File: src/rtl/approx_mult_pkg.sv
// Shared widths, types and constants for the approximate-multiplier
// error characterisation blocks.
package approx_mult_pkg;

    localparam int DEF_W     = 8;
    localparam int DEF_CNT_W = 17;
    localparam int DEF_SUM_W = 32;

    typedef logic [DEF_W-1:0]   operand_t;
    typedef logic [2*DEF_W-1:0] product_t;

    localparam logic [DEF_SUM_W-1:0] SUM_MAX = '1;

endpackage

File: src/rtl/approx_mult_err_distance.sv
// Error distance between an exact and an approximate product, plus a flag
// telling whether the approximation overshoots.
module err_distance
    import approx_mult_pkg::*;
(
    input  product_t exact,
    input  product_t appr,
    output product_t ed,
    output logic     over
);

    logic [2*DEF_W:0] diff;

    // The sign bit of the widened difference is set exactly when appr > exact.
    assign diff = {1'b0, exact} - {1'b0, appr};
    assign over = diff[2*DEF_W];
    assign ed   = over ? product_t'(-diff) : diff[2*DEF_W-1:0];

endmodule

File: src/rtl/approx_mult_err_accum.sv
// Two-stage error statistics accumulator scoring an approximate multiplier
// against the exact product over a fixed number of samples.
module approx_mult_err_accum
    import approx_mult_pkg::*;
#(
    parameter int W           = DEF_W,
    parameter int NUM_SAMPLES = 65536,
    parameter int CNT_W       = DEF_CNT_W,
    parameter int SUM_W       = DEF_SUM_W
) (
    input  logic             clk,
    input  logic             rst,
    input  logic             clear,
    input  logic             in_valid,
    output logic             in_ready,
    input  logic [W-1:0]     x,
    input  logic [W-1:0]     y,
    input  logic [2*W-1:0]   z_approx,
    output logic [CNT_W-1:0] sample_cnt,
    output logic [CNT_W-1:0] err_cnt,
    output logic [CNT_W-1:0] over_cnt,
    output logic [SUM_W-1:0] sum_ed,
    output logic [2*W-1:0]   max_ed,
    output logic             done
);

    localparam logic [CNT_W-1:0] TARGET  = CNT_W'(NUM_SAMPLES);
    localparam logic [SUM_W-1:0] SUM_SAT = SUM_W'(SUM_MAX);

    logic [CNT_W-1:0] acc_cnt;
    logic             v1;
    logic             accept;
    logic [2*W-1:0]   exact_q;
    logic [2*W-1:0]   appr_q;
    logic [2*W-1:0]   ed;
    logic             over;
    logic [SUM_W:0]   sum_next;

    assign in_ready = !clear && (acc_cnt < TARGET);
    assign accept   = in_valid && in_ready;

    // Stage 1 control: accepted-sample count and the stage valid bit.
    always_ff @(posedge clk or posedge rst) begin
        if (rst) begin
            acc_cnt <= '0;
            v1      <= 1'b0;
        end else if (clear) begin
            acc_cnt <= '0;
            v1      <= 1'b0;
        end else begin
            v1 <= accept;
            if (accept) acc_cnt <= acc_cnt + 1'b1;
        end
    end

    // NOTE: pure datapath registers carry no reset; v1 qualifies every use.
    always_ff @(posedge clk) begin
        if (accept) begin
            exact_q <= {{W{1'b0}}, x} * {{W{1'b0}}, y};
            appr_q  <= z_approx;
        end
    end

    err_distance u_err_distance (
        .exact (exact_q),
        .appr  (appr_q),
        .ed    (ed),
        .over  (over)
    );

    // One spare carry bit detects accumulator overflow for saturation.
    assign sum_next = {1'b0, sum_ed} + (SUM_W + 1)'(ed);

    always_ff @(posedge clk or posedge rst) begin
        if (rst) begin
            sample_cnt <= '0;
            err_cnt    <= '0;
            over_cnt   <= '0;
            sum_ed     <= '0;
            max_ed     <= '0;
            done       <= 1'b0;
        end else if (clear) begin
            sample_cnt <= '0;
            err_cnt    <= '0;
            over_cnt   <= '0;
            sum_ed     <= '0;
            max_ed     <= '0;
            done       <= 1'b0;
        end else if (v1) begin
            sample_cnt <= sample_cnt + 1'b1;
            if (ed != '0)  err_cnt  <= err_cnt + 1'b1;
            if (over)      over_cnt <= over_cnt + 1'b1;
            sum_ed <= sum_next[SUM_W] ? SUM_SAT : sum_next[SUM_W-1:0];
            if (ed > max_ed) max_ed <= ed;
            if (sample_cnt == TARGET - 1'b1) done <= 1'b1;
        end
    end

endmodule

File: config.mk
export PLATFORM = asap7
export DESIGN_NAME = approx_mult_err_accum
export DESIGN_NICKNAME = d
export VERILOG_FILES = /design/src/rtl/approx_mult_pkg.sv /design/src/rtl/approx_mult_err_distance.sv /design/src/rtl/approx_mult_err_accum.sv
export SDC_FILE = /design/constraint.sdc
export NUM_CORES = 1
export LEC_CHECK = 0
export BUFFER_PORTS_ARGS = -buffer_cell BUFx2_ASAP7_75t_R
export CAP_MARGIN = 20
export CORE_ASPECT_RATIO = 0.7
export CORE_MARGIN = 0.75
export CORE_UTILIZATION = 60
export CORNER = WC
export DETAILED_ROUTE_END_ITERATION = 7
export PLACE_DENSITY = 0.89
export REMOVE_ABC_BUFFERS = 1
export SLEW_MARGIN = 30
export SYNTH_ARGS = -nofsm -noshare
export SYNTH_HDL_FRONTEND = slang
export SYNTH_SLANG_ARGS = --single-unit
File: constraint.sdc
# times in ps, capacitances in fF
create_clock -name clk -period 1320 [get_ports clk]
set_clock_uncertainty 5 [all_clocks]
set_input_delay 132 -clock clk [delete_from_list [all_inputs] [get_ports clk]]
set_output_delay 132 -clock clk [all_outputs]
set_load 1 [all_outputs]
## Yosys cells after proc, flatten, opt, wreduce, memory -nomap -nowiden

Index checks and enable logic that the tools add are counted.

| storage, ports and cells | value |
|---|---|
| input port bits | 36 |
| word-level logic and storage cells | 56 |
| output and inout port bits | 101 |
| register bits | 150 |

| cells by class | value |
|---|---|
| reduce and logical (&&, ||, !) cells | 14 |
| multiply operators | 1 |
| magnitude comparators | 2 |
| multiplexer cells | 21 |
| equality and inequality tests | 1 |
| add/sub/neg operators | 7 |

Operator list:

| operator | number |
|---|---|
| two-way mux 17 bit | 10 |
| two-way mux 32 bit | 3 |
| adder 17 x 1 -> 17 bit, second input constant | 4 |
| two-way mux 16 bit | 4 |
| adder 32 x 16 -> 33 bit | 1 |
| == test 17 x 16 -> 1 bit, second input constant | 1 |
| < comparator 17 bit, second input constant | 1 |
| subtractor 16 x 16 -> 17 bit | 1 |
| greater-than comparator 16 bit | 1 |
| multiplier 8 x 8 -> 16 bit | 1 |
| negator 16 bit | 1 |
| nonzero test 16 bit | 1 |
| nonzero test 2 bit | 6 |
| AND reduction 2 bit | 4 |
| two-way mux 1 bit | 4 |
| logical AND 1 bit | 2 |
| zero test 1 bit | 1 |

## Longest topological paths before layout

Gate-level depths: netlist (run 1).

| logic depth | value |
|---|---|
| depth after elaboration | 7 |
| mapped depth | 23 |
| gate-level depth less buffers | 22 |

## Modules after synthesis

Synthesis (run 1) repeated with hierarchy kept, for this count alone.

| unflattened totals | value |
|---|---|
| cells, all modules | 1,370 |
| area total of the unflattened synthesis | 173.677 sq um |

By module, submodules not included:

| module | area an instance (sq um) | cells each | sequential area each (sq um) | times used |
|---|---|---|---|---|
| approx_mult_err_accum | 154.402 | 1,206 | 54.063 | 1 |
| err_distance | 19.275 | 164 | 0.000 | 1 |

## Least setup slack after synthesis (run 1)

Ideal clock, no wire load.

| path | value |
|---|---|
| path type | flip-flop to flip-flop |
| from | reg appr_q[0] |
| to | reg err_cnt[14] |
| stages on the path, launching flop included | 21 |
| buffers on the path | 3 |
| arrival time | 1,122.7 ps |
| setup slack | 154.9 ps |
| data required time | 1,277.6 ps |
| library setup time | 37.4 ps |
| clock period less this slack | 1,165.1 ps |
| cell sequence | DFFHQNx1 INVx1 NAND2x1 FAx1 XNOR2x1 XNOR2x2 OR2x2 AO221x2 AO221x1 BUFx6f AOI211x1 AND4x2 AO211x2 NAND2x2 AO221x1 BUFx6f OR5x1 BUFx3 OR3x1 OR3x1 AOI21x1 |

| between the ends | value |
|---|---|
| cells in the longest elaborated chain, start to end | 6 |

Ends and longest elaborated chain:

| item | RTL line | RTL |
|---|---|---|
| start: declaration | approx_mult_err_accum.sv:34 | `logic [2*W-1:0] appr_q;` |
| start signal: assignment | approx_mult_err_accum.sv:60 | `appr_q <= z_approx;` |
| subtractor 16 x 16 -> 17 bit (*) | approx_mult_err_distance.sv:15 | `assign diff = {1'b0, exact} - {1'b0, appr};` |
| negator 16 bit | approx_mult_err_distance.sv:17 | `assign ed = over ? product_t'(-diff) : diff[2*DEF_W-1:0];` |
| two-way mux 16 bit (*) | approx_mult_err_distance.sv:17 |  |
| nonzero test 16 bit (*) | approx_mult_err_accum.sv:91 | `if (ed != '0) err_cnt <= err_cnt + 1'b1;` |
| nonzero test 2 bit (no line) (*) | - |  |
| AND reduction 2 bit (no line) (*) | - |  |
| end signal: assignment | approx_mult_err_accum.sv:91 |  |
| end: declaration | approx_mult_err_accum.sv:20 | `output logic [CNT_W-1:0] err_cnt,` |

Mark *: on every way between the ends. The rest lies on a longest branch, timed or not.
A chain may end at the register's enable or synchronous reset.

## Worst setup path after layout (run 1)

| path | value |
|---|---|
| from | reg appr_q[0] |
| to | reg max_ed[4] |

| between the ends | value |
|---|---|
| cells in the longest elaborated chain, start to end | 6 |
| elaborated cells between the ends (all ways) | 9 |
| classes of those cells | add/sub: 2; order compare: 1; mux: 4; reduce/logical: 2 |

Ends and longest elaborated chain:

| item | RTL line | RTL |
|---|---|---|
| subtractor 16 x 16 -> 17 bit (*) | approx_mult_err_distance.sv:15 |  |
| negator 16 bit | approx_mult_err_distance.sv:17 |  |
| two-way mux 16 bit (*) | approx_mult_err_distance.sv:17 |  |
| greater-than comparator 16 bit / two-way mux 16 bit (equally long branches) | approx_mult_err_accum.sv:94 | `if (ed > max_ed) max_ed <= ed;` |
| nonzero test 2 bit (no line) / two-way mux 16 bit (equally long branches) | - |  |
| AND reduction 2 bit (no line) / two-way mux 16 bit (equally long branches) | - |  |
| end signal: assignment | approx_mult_err_accum.sv:80 | `max_ed <= '0;` |
| end signal: assignment | approx_mult_err_accum.sv:87 | `max_ed <= '0;` |
| end signal: assignment | approx_mult_err_accum.sv:94 |  |
| end: declaration | approx_mult_err_accum.sv:23 | `output logic [2*W-1:0] max_ed,` |

Mark *: on every way between the ends. The rest lies on a longest branch, timed or not. The select of a mux whose other input is x is not followed.

==> results of run 1 <==
## routing by layer
layer  global-route usage (%)  vias to the layer above  routed length, um
M2                       32.2                     8455               1510
M6                          0                        0                  0
M7                          0                        -                  0
M3                       24.6                     1240               2000
M5                       2.30                        2                 94
M4                       3.08                      152                567
M1                          -                     5591                  -
## cells by family (layout without fill, tap and decap cells)
kind of cell    after synthesis  in the layout  share of synthesized area, %
other cells                   1            118                        0.0218
compound gates              360            360                          22.5
xor+xnor                    135            135                          10.8
fa+ha+maj                    65             65                          5.58
flops                       150            150                          26.9
buf+inv                     270            369                          7.21
simple gates                587            587                          27.0
## power groups by stage
stage / clock, W / combinational, W / sequential, W
2_1_floorplan: 0 / 0.000539 / 0.000115
3_3_place_gp: 0 / 0.000602 / 0.000118
3_5_place_dp: 0 / 0.000612 / 0.000118
4_1_cts: 0.000134 / 0.000615 / 0.000117
5_1_grt: 0.000138 / 0.000645 / 0.000118
6_report: 0.000133 / 0.000623 / 0.000117
## stage by stage
stage	hold WS, ps	total power, W	area [um^2]
finish	43.1	0.000874	222
global route	39.6	0.000901	222
CTS	41.3	0.000866	221
detailed placement	82.9	0.000731	214
global placement	80.8	0.000720	214
floorplan	75.0	0.000655	200
## worst max-delay path by stage
stage,start,endpoint,slack (ps),cells after the start
4_1_cts,appr_q[0],max_ed[1],94,17
6_report,appr_q[0],max_ed[4],83,17
5_1_grt,appr_q[0],max_ed[4],48,17
3_5_place_dp,appr_q[0],max_ed[1],100,17
3_3_place_gp,appr_q[0],max_ed[1],131,17
2_1_floorplan,appr_q[0],err_cnt[14],145,17
## Yosys cell counts (2+ instances only)
library cell | count | share of area [%]
AO31x2 | 5 | 0.58
BUFx3 | 2 | 0.087
NOR2x1 | 48 | 2.1
AO222x2 | 2 | 0.17
OA221x2 | 2 | 0.23
AND3x1 | 75 | 3.3
AO22x1 | 16 | 1.0
INVx1 | 186 | 4.0
OA211x2 | 46 | 2.7
AOI211x1 | 11 | 0.96
AOI21x1 | 34 | 2.0
OA31x2 | 12 | 1.3
OA21x2 | 42 | 2.1
AO211x2 | 9 | 1.0
AOI221x1 | 12 | 1.2
XNOR2x2 | 108 | 8.6
NOR3x1 | 13 | 1.0
XNOR2x1 | 6 | 0.52
NAND3x1 | 7 | 0.56
BUFx6f | 3 | 0.22
FAx1 | 37 | 3.8
OAI21x1 | 45 | 2.6
OA22x2 | 3 | 0.22
OAI22x1 | 4 | 0.29
OR3x1 | 74 | 3.2
OR5x1 | 15 | 0.87
OR2x2 | 37 | 1.6
OR4x1 | 37 | 1.9
NAND2x1 | 99 | 4.3
AND4x1 | 23 | 1.2
AND2x2 | 152 | 6.6
AO21x1 | 81 | 3.5
DFFASRHQNx1 | 118 | 22
DFFHQNx1 | 32 | 4.6
AO32x1 | 10 | 0.58
MAJx2 | 28 | 1.8
AOI22x1 | 10 | 0.73
BUFx2 | 77 | 2.8
AO221x1 | 12 | 0.87
XOR2x2 | 21 | 1.7
AND5x1 | 4 | 0.23
## sequential cells by signal (all words and copies together) (netlist names)
signal,flops
sample_cnt,17
over_cnt,17
sum_ed,32
exact_q,16
v1,1
max_ed,16
done,1
err_cnt,17
acc_cnt,17
appr_q,16
## layout make-up
class                   count  area (um^2)
clock buffers              22         6.42
clock inverters            10         1.06
fillers                  1562          108
inverters                 188         8.37
multi-input cells        1147          132
flip-flops and latches    150         54.1
well taps                 112         3.27
tie cells                 118         5.16
repair buffers            149         11.6
==> reports/results.tsv, run 1 <==
stage	metric	value	unit
outcome	status	finished, final reports clean	
detailed_routing	remaining_drc_errors	0	
finish	fin_util	67.3	%
clock_network	insertion_delay	117	ps
detailed_routing	drtIter0Drc	446	
critical_path	path_max_fanout	32	
global_route	track_usage	12.7	%
finish	drive_above_1_share	37.0	%
critical_path	path_buf_inv	1	
placed_design	place_hpwl	3210	um
critical_path	rr_worst_depth	17	
timing	fin_crit_sh	93.7	%
worst_hold_path	min_from	z_approx[10]	
die	die_y	16.8	um
critical_path	r2r_slack	83	ps
worst_hold_path	hp-class	input port to flop	
clock_network	path_clk_slew	20	ps
finish	final_common_cell	INVx1	
pwr	switchingPower	0.000398	W
yosys	synth_ff_type	DFFASRHQNx1	
yosys	avgSynthCellArea	0.128	um^2
pwr	power_switching_share	45.5	%
clock_network	h-tree-depth	4	
yosys	synth_area	201	um^2
global_route	grt_pass1_wl	6660	um
timing	hold_viol_final	0	
critical_path	worstSetupStartpointType	flop	
yosys	synthArstFlopShare	78.7	%
die	dieWidth	23.4	um
die	io_pins	137	
die	dieArea	393	um^2
placed_design	dp.cells	1858	
critical_path	arrival	1309	ps
detailed_routing	drt_wl_total	4180	um
critical_path	crit_chain	INVx1 -> NAND2x1 -> FAx1 -> XNOR2x1 -> XNOR2x2 -> OR2x2 -> AO221x2 -> AO221x1 -> AOI211x1 -> AO21x1 -> XNOR2x2 -> XNOR2x2 -> OR4x1 -> OA21x2 -> OA31x2 -> OR2x2 -> AOI21x1	
critical_path	worstSetupPathType	flop to flop	
pwr	p_leak	2460	nW
finish	final_cell_mix	INVx1, AND2x2, BUFx2, DFFASRHQNx1, TIEHIx1	
finish	stdcell_count	1896	
timing	clock.fmax	809	MHz
critical_path	cp_slowest_cell	OA31x2	
placed_design	dp_slack	100	ps
pwr	clkPwrFrac	15.3	%
finish	fin_nets	1844	
critical_path	max_stage_delay	107	ps
critical_path	r2r_start	appr_q[0]	
clock_network	cts_tree	built	
detailed_routing	drt-vias-per-instance	8.14	
timing	grt_setup_unrepaired	no	
finish	area_delta_synth_final	10.6	%
critical_path	end_kind	flop	
yosys	synth_cells	1568	
yosys	ys_ff_latch	150	
clock_network	cts_resized	0	
clock_network	clock_path_buffers	2	
yosys	seq_area_frac_synth	26.9	%
global_route	overflow	0	
placed_design	io_buffers	136	
detailed_routing	wl_per_cell	2.20	um
clock_network	cts.sinks	150	
placed_design	gp_congestion	0.629	
yosys	yosysWarningCount	1	
timing	fin_tns_setup	0	ps
timing	tightest_slew	208	ps
timing	setup_viol	0	
detailed_routing	antenna_left	0	
critical_path	crit_family	compound AO/OA/AOI/OAI gates	
pwr	p_comb_share	71.3	%
die	start_util	60.8	%
critical_path	cp_common_cell	XNOR2x2	
flow_run	maxCapViolCount	0	
clock_network	cts_hold_buf	0	
critical_path	r2r_end	max_ed[4]	
detailed_routing	dr.pass1.iters	4	
critical_path	cp.required	1392	ps
global_route	grt_pass1_vias	13616	
pwr	vdd_drop_max	0.00412	V
clock_network	cts_setup_buffers	0	
die	coreArea	331	um^2
die	rows	56	
timing	finalCriticalPeriod	1237	ps
pwr	powerDensity	3930	mW/mm^2
finish	n_antenna_cell	0	
clock_network	cts-root-buf	BUFx8	
timing	setup_ws	83.3	ps
yosys	yosysUniqueCellTypes	51	
clock_network	cts_made_buffers	17	
pwr	intPower	0.000474	W
timing	relSlewSlack	35.0	%
detailed_routing	vias	15440	
pwr	pwr-share-seq	13.4	%
timing	slew_viol_final	0	
worst_hold_path	holdPathStages	2	
global_route	grt_max_degree	67	
worst_hold_path	hold-path-endpoint	appr_q[10]	
Note: power is estimated with default switching activity, not from simulation.
==> inputs of run 2 (changes only) <==
==> constraint.sdc (replaced) <==
# times in ps, capacitances in fF
create_clock -name clk -period 1320 [get_ports clk]
set_clock_uncertainty 5 [all_clocks]
set_input_delay 264 -clock clk [delete_from_list [all_inputs] [get_ports clk]]
set_output_delay 264 -clock clk [all_outputs]
set_load 1 [all_outputs]
==> run 2 against run 1 <==
Register-to-register slack got worse by 11 ps. Clock power fell by 3%. Global-route usage fell by 0.10 points. Power is 0.98% lower. Design area down 0.31%.
==> reports/results.tsv, run 2 (same netlist as run 1, synthesis figures left out) <==
stage	metric	value	unit	change
detailed_routing	antenna_left	0		unchanged
worst_hold_path	holdPathStages	1		-1
timing	setup_viol	0		unchanged
worst_hold_path	hp-class	flop to flop		
placed_design	place_hpwl	3190	um	-0.68%
clock_network	cts.sinks	150		unchanged
detailed_routing	vias	15328		-0.73%
die	dieWidth	23.4	um	unchanged
die	rows	56		unchanged
critical_path	end_kind	flop		
detailed_routing	drtIter0Drc	438		-1.8%
clock_network	insertion_delay	121	ps	+4 ps
die	coreArea	331	um^2	unchanged
critical_path	rr_worst_depth	16		-1
timing	tightest_slew	213	ps	+5.01 ps
clock_network	cts-root-buf	BUFx8		
critical_path	r2r_slack	72	ps	-11 ps
timing	clock.fmax	801	MHz	-0.91%
critical_path	arrival	1324	ps	+16 ps
outcome	status	finished, final reports clean		
finish	area_delta_synth_final	10.3	%	
clock_network	cts_resized	0		unchanged
flow_run	maxCapViolCount	0		unchanged
die	start_util	60.8	%	unchanged
placed_design	dp_slack	6.07	ps	-94.1 ps
timing	setup_ws	71.9	ps	-11.4 ps
critical_path	path_max_fanout	32		unchanged
detailed_routing	remaining_drc_errors	0		unchanged
timing	fin_crit_sh	94.6	%	+0.86 points
finish	final_common_cell	INVx1		
die	die_y	16.8	um	unchanged
critical_path	worstSetupPathType	flop to flop		
critical_path	r2r_end	max_ed[7]		
critical_path	cp_common_cell	XNOR2x2		
critical_path	worstSetupStartpointType	flop		
worst_hold_path	hold-path-endpoint	done		
critical_path	crit_chain	INVx1 -> NAND2x1 -> FAx1 -> XNOR2x1 -> XNOR2x2 -> OR2x2 -> AO221x2 -> AO221x1 -> AOI211x1 -> AO21x1 -> XNOR2x2 -> XNOR2x2 -> OR4x1 -> NOR3x1 -> OA31x2 -> OA211x2		
finish	drive_above_1_share	37.0	%	about the same
detailed_routing	drt_wl_total	4130	um	-1.1%
clock_network	cts_setup_buffers	0		unchanged
die	dieArea	393	um^2	unchanged
timing	hold_viol_final	0		unchanged
detailed_routing	dr.pass1.iters	6		+2
placed_design	io_buffers	136		unchanged
die	io_pins	137		unchanged
clock_network	cts_made_buffers	17		unchanged
global_route	track_usage	12.6	%	-0.10 points
critical_path	cp.required	1396	ps	+4 ps
timing	relSlewSlack	33.5	%	-1.6 points
finish	final_cell_mix	INVx1, AND2x2, BUFx2, DFFASRHQNx1, TIEHIx1		
detailed_routing	wl_per_cell	2.18	um	-1.2%
critical_path	max_stage_delay	126	ps	+20 ps
timing	finalCriticalPeriod	1248	ps	+11.4 ps
clock_network	h-tree-depth	4		unchanged
worst_hold_path	min_from	done		
pwr	powerDensity	3900	mW/mm^2	-0.67%
detailed_routing	drt-vias-per-instance	8.08		-0.78%
timing	slew_viol_final	0		unchanged
timing	grt_setup_unrepaired	no		
global_route	grt_pass1_vias	13315		-2.2%
placed_design	gp_congestion	0.606		-3.6%
clock_network	cts_tree	built		
critical_path	cp_slowest_cell	OA31x2		
timing	fin_tns_setup	0	ps	unchanged
global_route	grt_pass1_wl	6620	um	-0.66%
clock_network	path_clk_slew	20	ps	about the same
pwr	p_leak	2440	nW	-0.66%
finish	fin_nets	1845		+0.054%
finish	largest_reg_flops	32		unchanged
clock_network	clock_path_buffers	2		unchanged
global_route	overflow	0		unchanged
pwr	vdd_drop_max	0.00362	V	-12%
global_route	grt_max_degree	73		+9.0%
clock_network	cts_hold_buf	0		unchanged
critical_path	r2r_start	appr_q[0]		
finish	n_antenna_cell	0		unchanged
finish	largest_register	sum_ed		
run 2: changes by cell type in the layout (fill, tap and decap cells not counted), moves of 2 or more:
cell    change
INVx6       +2
BUFx2       +6
INVx5       -2
BUFx8       +3
BUFx24      -2
INVx4       +3
BUFx3       -3
INVx3       -3
run 2: worst max path at each step:
stage / from / end / slack (ps)
after detailed placement: y[3] / exact_q[13] / 6
after global placement: y[3] / exact_q[13] / 25
final: appr_q[0] / max_ed[7] / 72
after CTS: appr_q[0] / max_ed[7] / 85
after global routing: appr_q[0] / max_ed[6] / 33
after floorplan: y[3] / exact_q[13] / 93
run 2: metrics by stage:
| step | cell area, um^2 | power, W | hold WS [ps] | utilization (%) | cells |
|---|---|---|---|---|---|
| final | 222 | 0.000865 | 82.3 | 67.1 | 1897 |
| after global routing | 222 | 0.000895 | 85.0 | 67.1 | 1897 |
| after CTS | 221 | 0.000859 | 82.2 | 66.9 | 1895 |
| after detailed placement | 214 | 0.000730 | 82.2 | 64.8 | 1863 |
| after global placement | 214 | 0.000719 | 80.9 | 64.8 | 1863 |
| after floorplan | 200 | 0.000655 | 75.0 | - | 1603 |
run 2: layer usage:
metal / GRT usage (%) / routed length (um) / vias to the layer above
M7: 0 / 0 / -
M6: 0 / 1 / 0
M5: 2.46 / 96 / 2
M4: 2.82 / 531 / 146
M3: 23.9 / 1960 / 1202
M2: 32.6 / 1540 / 8384
M1: - / - / 5594
run 2: cell type report:
type	count	area [um^2]
clock buffers	23	6.18
clock inverters	9	0.816
fillers	1583	109
inverters	188	8.37
multi-input cells	1147	132
flip-flops and latches	150	54.1
well taps	112	3.27
tie cells	118	5.16
repair buffers	150	11.4
run 2: critical path, delay by kind of cell (launching register included):
family,cells,cell delay (ps)
AOI/OAI and AO/OA,6,536
xor gates and xnor gates,4,268
adders and majority gates,1,88
buffers and inverters,1,38
DFF,1,99
and+or+nand+nor,4,164
run 2: report_power, final:
part	internal [W]	switching, W
Sequential	0.0000989	0.0000178
Combinational	0.000290	0.000328
Clock	0.0000804	0.0000480
==> inputs of run 3 (changes only) <==
Settings changed: CORE_ASPECT_RATIO 0.7 to not set, CTS_CLUSTER_SIZE set to 40.
==> run 3 against run 2 <==
Count of clock-buffer cells in the layout stayed put. Maximum frequency rose by 0.56%. Highest routed layer is now M5. Register-to-register slack better by 7 ps. Largest power group unchanged. Setup slack better by 7.0 ps. Non-clock buffer count grew 2. Global-route usage shrank 0.52 points. Combinational power down 1%.
==> reports/results.tsv, run 3 (same netlist as run 1, synthesis figures left out) <==
stage	metric	value	unit	change
timing	slew_viol_final	0		unchanged
critical_path	crit_family	compound AO/OA/AOI/OAI gates		
finish	drive_above_1_share	37.1	%	+0.070 points
die	io_pins	137		unchanged
clock_network	cts.sinks	150		unchanged
pwr	vdd_drop_max	0.00169	V	-53%
clock_network	cts-root-buf	BUFx4		
clock_network	h-tree-depth	4		unchanged
detailed_routing	drtIter0Drc	383		-13%
placed_design	place_hpwl	3030	um	-5.2%
placed_design	dp_slack	9.84	ps	+3.77 ps
critical_path	arrival	1327	ps	+3 ps
placed_design	io_buffers	136		unchanged
timing	fin_crit_sh	94.0	%	-0.53 points
clock_network	cts_hold_buf	0		unchanged
pwr	powerDensity	3750	mW/mm^2	-4.0%
critical_path	worstSetupPathType	flop to flop		
flow_run	maxCapViolCount	0		unchanged
timing	fin_tns_setup	0	ps	unchanged
timing	tightest_slew	198	ps	-15.0 ps
critical_path	r2r_slack	79	ps	+7 ps
critical_path	cp.required	1406	ps	+10 ps
finish	final_cell_mix	INVx1, AND2x2, BUFx2, DFFASRHQNx1, TIEHIx1		
outcome	status	finished, final reports clean		
detailed_routing	drt_wl_total	3880	um	-6.0%
die	coreArea	330	um^2	-0.15%
timing	finalCriticalPeriod	1241	ps	-6.97 ps
placed_design	gp_congestion	0.610		+0.63%
clock_network	path_clk_slew	26	ps	+6 ps
finish	area_delta_synth_final	9.67	%	
die	rows	67		+20%
global_route	grt_max_degree	65		-11%
clock_network	cts_setup_buffers	0		unchanged
critical_path	cp_common_cell	XNOR2x2		
timing	clock.fmax	806	MHz	+0.56%
die	die_y	19.8	um	+18%
clock_network	clock_path_buffers	2		unchanged
global_route	grt_pass1_wl	6350	um	-4.1%
global_route	overflow	0		unchanged
finish	final_common_cell	INVx1		
timing	grt_setup_unrepaired	no		
die	start_util	60.9	%	+0.091 points
finish	n_antenna_cell	0		unchanged
timing	hold_viol_final	0		unchanged
finish	largest_reg_flops	32		unchanged
critical_path	cp_slowest_cell	DFFHQNx1		
critical_path	path_max_fanout	15		-53%
clock_network	insertion_delay	131	ps	+9 ps
detailed_routing	vias	14848		-3.1%
detailed_routing	antenna_left	0		unchanged
timing	setup_viol	0		unchanged
critical_path	crit_chain	INVx1 -> NAND2x1 -> FAx1 -> XNOR2x1 -> XNOR2x2 -> OR2x2 -> AO221x2 -> AO221x1 -> AOI211x1 -> AO21x1 -> XNOR2x2 -> XNOR2x2 -> OR4x1 -> OA21x2 -> OA31x2 -> BUFx6f -> BUFx6f -> OR2x2 -> AOI21x1		
die	dieWidth	19.8	um	-15%
finish	fin_nets	1847		+0.11%
die	dieArea	392	um^2	-0.22%
detailed_routing	wl_per_cell	2.02	um	-7.1%
pwr	p_leak	2400	nW	-1.9%
detailed_routing	drt-vias-per-instance	7.73		-4.3%
global_route	grt_pass1_vias	13538		+1.7%
clock_network	cts_resized	0		unchanged
critical_path	path_buf_inv	3		+2
critical_path	worstSetupStartpointType	flop		
clock_network	cts_made_buffers	17		unchanged
clock_network	cts_tree	built		
finish	largest_register	sum_ed		
worst_hold_path	hp-class	flop to flop		
timing	relSlewSlack	38.2	%	+4.7 points
timing	setup_ws	78.9	ps	+6.97 ps
detailed_routing	remaining_drc_errors	0		unchanged
global_route	track_usage	12.1	%	-0.52 points
detailed_routing	dr.pass1.iters	4		-2
critical_path	end_kind	flop		
critical_path	max_stage_delay	100	ps	-27 ps
-- run 3: cell types whose count changed in the layout (fill, tap and decap cells not counted), sizes merged --
cell	previous run	this run
INV	197	196
CKINVDC	0	1
BUF	173	175
-- run 3: final cells by class --
class / count / area (um^2)
clock buffers: 23 / 4.14
clock inverters: 9 / 1.02
fillers: 1653 / 110
inverters: 188 / 8.37
multi-input cells: 1147 / 132
flip-flops and latches: 150 / 54.1
well taps: 134 / 3.91
tie cells: 118 / 5.16
repair buffers: 152 / 11.4
-- run 3: power by group --
| part | internal [W] | switching [W] |
|---|---|---|
| combinational | 0.000290 | 0.000321 |
| sequential | 0.0000986 | 0.0000176 |
| clock | 0.0000528 | 0.0000433 |
| total | 0.000442 | 0.000382 |
-- run 3: metal layers --
| metal | GRT usage [%] | up-vias | wire length [um] |
|---|---|---|---|
| M1 | - | 5599 | - |
| M2 | 27.8 | 8114 | 1350 |
| M3 | 25.9 | 1040 | 2030 |
| M4 | 2.21 | 95 | 421 |
| M5 | 2.70 | 0 | 88 |
| M6 | 0 | 0 | 0 |
| M7 | 0 | - | 0 |
-- run 3: worst paths after layout --
kind,from,cells after the start,to
setup / recovery,appr_q[0],19,max_ed[1]
hold / removal,done,1,done
setup reg to reg,appr_q[0],19,max_ed[1]
hold reg to reg,done,1,done
max in group asynchronous,rst,3,sum_ed[2]
min in group asynchronous,rst,2,err_cnt[10]
-- run 3: metrics by stage --
stage	total power, W	area (um^2)	std cells	utilization, %	hold slack [ps]
after global placement	0.000713	215	1885	65.1	79.6
after global routing	0.000857	221	1921	66.8	83.7
final	0.000826	221	1921	66.8	79.6
after floorplan	0.000655	200	1603	-	75.0
after detailed placement	0.000725	215	1885	65.1	81.4
after CTS	0.000821	220	1917	66.6	81.2
-- run 3: worst register-to-register path, stage delays in order, from the launching register on --
cell	delay, ps
DFFHQNx1	100
INVx1	38
NAND2x1	24
FAx1	91
XNOR2x1	60
XNOR2x2	76
OR2x2	48
AO221x2	71
AO221x1	85
AOI211x1	98
AO21x1	80
XNOR2x2	68
XNOR2x2	64
OR4x1	57
OA21x2	38
OA31x2	57
BUFx6f	45
BUFx6f	42
OR2x2	45
AOI21x1	18
